File: src/rtl/bcd_countdown.sv
// Three-digit packed-BCD down-counter with load, start/stop control,
// a one-cycle done pulse on reaching 000 and a load-error pulse on bad BCD.
module bcd_countdown (
  input  logic        clock,
  input  logic        reset,
  input  logic        load,
  input  logic [11:0] load_value,
  input  logic        start,
  input  logic        stop,
  input  logic        tick,
  output logic [11:0] count,
  output logic        running,
  output logic        done,
  output logic        load_error
);

  localparam int unsigned DIGIT_W = 4;
  localparam int unsigned COUNT_W = 3 * DIGIT_W;

  typedef enum logic {
    IDLE = 1'b0,
    RUN  = 1'b1
  } state_t;

  state_t               state_q, state_d;
  logic [COUNT_W-1:0]   count_q, count_d;
  logic                 running_q, running_d;
  logic                 done_q, done_d;
  logic                 load_error_q, load_error_d;

  logic                 load_valid;
  logic [COUNT_W-1:0]   count_dec;

  // A packed value is loadable only if every nibble is a decimal digit.
  function automatic logic bcd_valid(input logic [COUNT_W-1:0] v);
    return (v[11:8] <= 4'd9) && (v[7:4] <= 4'd9) && (v[3:0] <= 4'd9);
  endfunction

  // Borrow-chained BCD decrement; only called with a non-zero operand.
  function automatic logic [COUNT_W-1:0] bcd_dec(input logic [COUNT_W-1:0] v);
    logic [DIGIT_W-1:0] units, tens, hundreds;
    logic               borrow_u, borrow_t;
    borrow_u = (v[3:0] == 4'd0);
    units    = borrow_u ? 4'd9 : DIGIT_W'(v[3:0] - 4'd1);
    borrow_t = borrow_u && (v[7:4] == 4'd0);
    if (!borrow_u)      tens = v[7:4];
    else if (borrow_t)  tens = 4'd9;
    else                tens = DIGIT_W'(v[7:4] - 4'd1);
    hundreds = borrow_t ? DIGIT_W'(v[11:8] - 4'd1) : v[11:8];
    return {hundreds, tens, units};
  endfunction

  assign load_valid = bcd_valid(load_value);
  assign count_dec  = bcd_dec(count_q);

  // Register stage: synchronous reset clears state and all outputs.
  always_ff @(posedge clock) begin
    if (reset) begin
      state_q      <= IDLE;
      count_q      <= '0;
      running_q    <= 1'b0;
      done_q       <= 1'b0;
      load_error_q <= 1'b0;
    end else begin
      state_q      <= state_d;
      count_q      <= count_d;
      running_q    <= running_d;
      done_q       <= done_d;
      load_error_q <= load_error_d;
    end
  end

  // Next-state logic with priority Load > Stop > Start > Tick.
  always_comb begin
    state_d      = state_q;
    count_d      = count_q;
    done_d       = 1'b0;
    load_error_d = 1'b0;

    if (load) begin
      if (load_valid) begin
        count_d = load_value;
        state_d = IDLE;
      end else begin
        load_error_d = 1'b1;
      end
    end else if (stop) begin
      state_d = IDLE;
    end else if (start && (state_q == IDLE)) begin
      if (count_q != '0) state_d = RUN;
    end else if (tick && (state_q == RUN)) begin
      count_d = count_dec;
      if (count_dec == '0) begin
        done_d  = 1'b1;
        state_d = IDLE;
      end
    end

    running_d = (state_d == RUN);
  end

  assign count      = count_q;
  assign running    = running_q;
  assign done       = done_q;
  assign load_error = load_error_q;

endmodule

File: config.mk
export PLATFORM = asap7
export DESIGN_NAME = bcd_countdown
export DESIGN_NICKNAME = d
export VERILOG_FILES = /design/src/rtl/bcd_countdown.sv
export SDC_FILE = /design/constraint.sdc
export NUM_CORES = 1
export LEC_CHECK = 0
export BUFFER_PORTS_ARGS = -buffer_cell BUFx4_ASAP7_75t_R
export CORE_AREA = 1.5 1.5 9 9.2
export CORNER = BC
export CTS_CLUSTER_DIAMETER = 40
export DETAILED_ROUTE_END_ITERATION = 10
export DIE_AREA = 0 0 10.5 10.7
export PLACE_DENSITY = 0.52
export SETUP_SLACK_MARGIN = 2.0
export SYNTH_ARGS = -nofsm -noshare
export SYNTH_HDL_FRONTEND = slang
export SYNTH_SLANG_ARGS = --single-unit
File: constraint.sdc
# times in ps, capacitances in fF
create_clock -name clock -period 440 [get_ports clock]
set_input_delay 88 -clock clock [delete_from_list [all_inputs] [get_ports clock]]
set_output_delay 88 -clock clock [all_outputs]
set_load 2 [all_outputs]
==> impl_metrics.ini, run 1 <==
[synthesis]
ys_ff_latch = 15
ys_seq_area_share_pct = 26.9
synthesis.nets = 155
async_flop_share_pct = 0
avgSynthCellArea_um2 = 0.119
synth_top_area_share_pct = 26.9
synth_most_common_cell = INVx1
netlist-cell-type-count = 32
yosysTopAreaCell = DFFHQNx1
ys.flop_type = DFFHQNx1
synth_warnings = 1
syn_inst = 137
ys_top_cells_by_area = DFFHQNx1 27%, AO32x1 5.7%, OAI21x1 5.7%, AND3x1 4.8%, AO21x1 4.8%
syn-cell-area_um2 = 16.2
yosys-top-cells-count = 17 x INVx1, 15 x DFFHQNx1, 9 x AND3x1, 9 x AO21x1, 9 x NOR2x1

[cts]
cts_tree = built
cts.repair.resized = 0
ctsHoldBuffers = 0
cts_root_buffer = BUFx2
ctsHtreeMaxLevel = 1
clk-insertion-delay-late_ps = 32
clk_pin_slew_ps = 20
clockBufferDepth = 2
cts_num_sinks = 15
cts_setup_buffers = 0
cts_buffers = 3

[timing]
slew_violations = 0
tightest_slew_ps = 69.5
max_freq_ghz = 4.34
max_slew_margin_pct = 78.3
fin_setup_tns_ps = 0
clock_skew_ps = 2.32
fin_crit_ps = 230
layout_worst_path_cycle_share_pct = 52.3
rsz0062_at_grt = false
finalSetupViolCount = 0
finalHoldViolCount = 0

[place]
dp_hpwl_um = 311
place_congestion = 0.524
numPortBuffers = 32

[critical_path]
critPathLaunchType = input port
r2r.worst_path.cells = 5
arrival_ps = 262
critical_path_class = input port to flip-flop
end_kind = flip-flop
crit_fanout = 24
cp.required_ps = 472

[min_path]
min_path_cells = 1
hold_class = flip-flop to flip-flop

[power_and_ir_drop]
fin_total_pwr_w = 0.000144
p_leak_nw = 12.8
power_density_nw_per_um2 = 7010
peakVddDrop_mv = 1.19

[drt]
drc = 0
vias_per_cell = 6.15
drt_iter0_drc = 54
vias = 1352
drt_wl_total_um = 397
wl_per_cell_um = 1.80
first_pass_iters = 3
ant_nets = 0

[final_layout]
finalNetCount = 183
num_antenna_cells = 0
multiInputGateArea_um2 = 10.2
final_util_pct = 36.5
drive_gt1_share_pct = 40.2
regArea_um2 = 4.37
synthToLayoutAreaGrowth_pct = 26.6
nFillCells = 301

[floorplanning]
core_area_um2 = 56.3
chipWidth_um = 10.5
top_level_ports = 33
die-area_um2 = 112
initial_core_util_pct = 28.8
fp.dieH_um = 10.7
rows = 28

[grt]
grt_pass1_wl_um = 624
grt_usage_pct = 4.32
grt_max_degree = 25
grt-ovfl-total = 0
grt_pass1_vias = 1297

[run_status]
status = finished, final reports clean

[job]
maxCapViolations = 0
## sequential cells by signal (all words and copies together) (netlist names)
register / flops
running: 1
count: 12
done: 1
load_error: 1
## critical path, stage by stage
cell     delay [ps]
BUFx4            28
NOR2x1           19
AND3x1           21
OR2x2            39
OA211x2          41
AO32x1           22
## worst paths after layout
path	slack (ps)	startpoint	end
setup reg to reg	232	count[1]	count[11]
hold reg to reg	55	count[1]	count[1]
hold / removal	55	count[1]	count[1]
setup / recovery	210	load	count[6]
## metal layers
layer | wire [um] | GRT usage, % | vias up | part of all wire, %
M1 | - | - | 551 | -
M6 | 0 | 0 | 0 | 0
M4 | 38 | 1.79 | 16 | 9.6
M2 | 156 | 9.17 | 705 | 39
M5 | 13 | 1.40 | 0 | 3.3
M3 | 188 | 8.58 | 80 | 47
M7 | 0 | 0 | - | 0
## logic make-up (layout without fill, tap and decap cells)
group / Yosys count / after routing / share of synthesized area, %
AND/OR/NAND/NOR: 49 / 49 / 30.1
flip-flops: 15 / 15 / 26.9
buffers and inverters: 27 / 54 / 10.3
XOR/XNOR: 2 / 2 / 2.06
AO/OA/AOI/OAI: 44 / 44 / 30.6
## report_power, final
part	leakage, nW	switching (W)	internal, W	total [W]
combinational	10.1	0.0000257	0.0000292	0.0000550
clock	0.174	0.0000175	0.0000122	0.0000296
sequential	2.46	0.00000449	0.0000550	0.0000595
## placed cells by master, fill, tap and decap left out, drive strengths merged
| cell | synthesis | routed |
|---|---|---|
| XNOR2 | 1 | 1 |
| AND5 | 4 | 4 |
| NOR2 | 9 | 9 |
| NAND2 | 3 | 3 |
| XOR2 | 1 | 1 |
| OA211 | 5 | 5 |
| OA31 | 1 | 1 |
| AOI21 | 4 | 4 |
| OAI21 | 8 | 8 |
| DFFHQN | 15 | 15 |
| AO21 | 9 | 9 |
| AND4 | 8 | 8 |
| AO32 | 8 | 8 |
| OR4 | 1 | 1 |
| AOI211 | 1 | 1 |
| OR3 | 5 | 5 |
| BUF | 9 | 36 |
| NOR3 | 1 | 1 |
| AO22 | 2 | 2 |
| INV | 18 | 18 |
| OA21 | 6 | 6 |
| AND3 | 10 | 10 |
| OR2 | 2 | 2 |
| AND2 | 6 | 6 |
## metrics by stage
stage / setup slack (ps) / hold WS, ps / area (um2) / instances
after floorplan: 226 / 51.2 / 16.2 / 137
after global placement: 171 / 55.0 / 20.3 / 216
after detailed placement: 170 / 55.2 / 20.3 / 216
after CTS: 213 / 56.0 / 20.6 / 220
after global routing: 207 / 58.0 / 20.6 / 220
final: 210 / 55.3 / 20.6 / 220
## layout make-up
cell class	instances	share of cell area (%)
inverter	18	3.90
clock buffer	4	1.42
multi-input combinational	95	49.6
sequential	15	21.3
timing repair buffer	32	15.9
tap	56	7.94
No activity file was read; power rests on OpenSTA's default activity.
==> run 2: changes to the inputs <==
Settings changed: ABC_AREA set to 1, CORE_AREA 1.5 1.5 9 9.2 to 1.5 1.5 9.2 9.4, DIE_AREA 0 0 10.5 10.7 to 0 0 10.7 10.9.
Clock period 440 ps to 220 ps, I/O delays scaled along.
==> impl_metrics.ini, run 2 <==
[timing]
rsz0062_at_grt = false
max_freq_ghz = 4.84
finalHoldViolCount = 0
fin_crit_ps = 207
layout_worst_path_cycle_share_pct = 94.0
worst_slack_ps = 13.3
max_slew_margin_pct = 85.4
clock_skew_ps = 2.58
fin_setup_tns_ps = 0
slew_violations = 0
finalSetupViolCount = 0
tightest_slew_ps = 46.8
holdWs_ps = 24.4

[grt]
grt_max_degree = 14
grt_pass1_wl_um = 657
gr-usage-m3_pct = 8.77
grtUsagem2_pct = 9.43
grt_busiest_layer = M2
grt-ovfl-total = 0
grt_pass1_vias = 1381
grt_usage_pct = 4.48
grt.m4_usage_pct = 1.23

[drt]
ant_nets = 0
wl_per_cell_um = 1.65
drt_iter0_drc = 20
vias_per_cell = 5.71
first_pass_iters = 2
vias = 1416
drc = 0
drt_wl_total_um = 408

[synthesis]
ys_ff_latch = 15
async_flop_share_pct = 0
netlist-cell-type-count = 24
syn_inst = 153
ys_top_cells_by_area = DFFHQNx1 25%, AO21x1 9.6%, OA21x2 9.5%, OAI21x1 8.1%, NAND2x1 7.1%
synth_most_common_cell = INVx1
synth_warnings = 1
ys.flop_type = DFFHQNx1
synth_top_area_share_pct = 25.3
yosys-top-cells-count = 22 x INVx1, 19 x AO21x1, 16 x OA21x2
ys_seq_area_share_pct = 25.3
synthesis.nets = 171
yosysTopAreaCell = DFFHQNx1
avgSynthCellArea_um2 = 0.113
syn-cell-area_um2 = 17.3

[cts]
cts_tree = built
clk-insertion-delay-late_ps = 33
cts_buffers = 3
ctsHoldBuffers = 0
cts.repair.resized = 0
cts_setup_buffers = 0
cts_root_buffer = BUFx2
ctsHtreeMaxLevel = 1
cts_num_sinks = 15
clockBufferDepth = 2
clk_pin_slew_ps = 21

[place]
dp_hpwl_um = 339
numPortBuffers = 32
place_congestion = 0.527
pre_cts_slack_ps = 9.78
placed_cells = 244

[critical_path]
critPathSlowestCell = DFFHQNx1
end_kind = flip-flop
crit_fanout = 5
slowest_delay_ps = 46
cp.required_ps = 246
crit_chain = BUFx3 > AND2x2 > NAND2x1 > NOR2x1 > OAI21x1 > NAND2x1 > NOR2x1 > NAND2x1 > OAI21x1 > OAI21x1 > NOR2x2
critPathLaunchType = flip-flop
arrival_ps = 233
critical_path_class = flip-flop to flip-flop

[final_layout]
final_util_pct = 39.4
nFillCells = 307
synthToLayoutAreaGrowth_pct = 32.3
largest_reg_flops = 12
drive_gt1_share_pct = 41.7
finalNetCount = 211
num_antenna_cells = 0
layoutNonFillerInstCount = 248
mostFrequentLayoutCells = 32 x BUFx4, 22 x INVx1, 19 x AO21x1, 16 x OA21x2, 15 x DFFHQNx1
final_common_cell = BUFx4

[power_and_ir_drop]
peakVddDrop_mv = 2.85
internal_power_w = 0.000217
clkPwrFrac_pct = 17.5
p_switching_w = 0.000136
p_leak_nw = 14.4
power_frac_seq_pct = 33.9
netSwitchingFraction_pct = 38.5
power_density_nw_per_um2 = 15500
p_comb_share_pct = 48.6

[job]
maxCapViolations = 0

[floorplanning]
die-area_um2 = 117
top_level_ports = 33
rows = 28
core_area_um2 = 58.0
initial_core_util_pct = 29.8
chipWidth_um = 10.7
fp.dieH_um = 10.9

[min_path]
hold_class = input port to flip-flop

[run_status]
status = finished, final reports clean
[run 2: cell types whose count changed after synthesis, sizes merged, moves of 7 or more]
cell / change
AO21: +10
AND4: -7
NAND2: +13
INV: +7
OA21: +10
AO32: -8
[run 2: through the flow]
| step | area, um2 | power (W) |
|---|---|---|
| floorplan | 17.3 | 0.000254 |
| global placement | 22.5 | 0.000296 |
| detailed placement | 22.5 | 0.000296 |
| CTS | 22.8 | 0.000355 |
| global route | 22.8 | 0.000366 |
| finish | 22.8 | 0.000353 |
[run 2: critical path, delay by kind of cell, from the launching register on]
family | cells | cell delay [ps]
simple gates | 7 | 90
flops | 1 | 46
compound gates | 3 | 42
buf+inv | 1 | 21
[run 2: power groups by stage]
stage / clock network [W] / logic (W) / registers [W]
floorplan: 0 / 0.000130 / 0.000124
global placement: 0 / 0.000172 / 0.000124
detailed placement: 0 / 0.000172 / 0.000124
CTS: 0.0000626 / 0.000173 / 0.000120
global route: 0.0000661 / 0.000179 / 0.000120
finish: 0.0000617 / 0.000171 / 0.000120
[run 2: logic make-up (layout without fill, tap and decap cells)]
| logic type | count (synthesis) | in the layout | synth area share [%] |
|---|---|---|---|
| AOI/OAI and AO/OA | 58 | 58 | 34.8 |
| and+or+nand+nor | 47 | 47 | 28.2 |
| buffers and inverters | 30 | 69 | 8.78 |
| DFF | 15 | 15 | 25.3 |
| xor gates and xnor gates | 3 | 3 | 2.87 |
[run 2: cell type report]
cell class / count / area (um2) / share of cell area (%)
Sequential cell: 15 / 4.37 / 19.2
Timing Repair Buffer: 40 / 4.02 / 17.6
Tap cell: 56 / 1.63 / 7.15
Clock buffer: 4 / 0.292 / 1.28
Inverter: 25 / 1.14 / 4.98
Multi-Input combinational cell: 108 / 11.4 / 49.8
[run 2: layer usage]
layer / part of all wire (%) / routed length (um)
M7: 0 / 0
M6: 0 / 0
M5: 5.9 / 24
M4: 7.4 / 30
M3: 48 / 196
M2: 38 / 156
[run 2: path summary, 6_finish.rpt]
path / startpoint / end / slack [ps] / cells past startpoint
setup / recovery: count[0] / running / 13 / 11
hold / removal: reset / count[8] / 24 / 2
hold reg to reg: count[11] / count[11] / 50 / 2
setup reg to reg: count[0] / running / 13 / 11
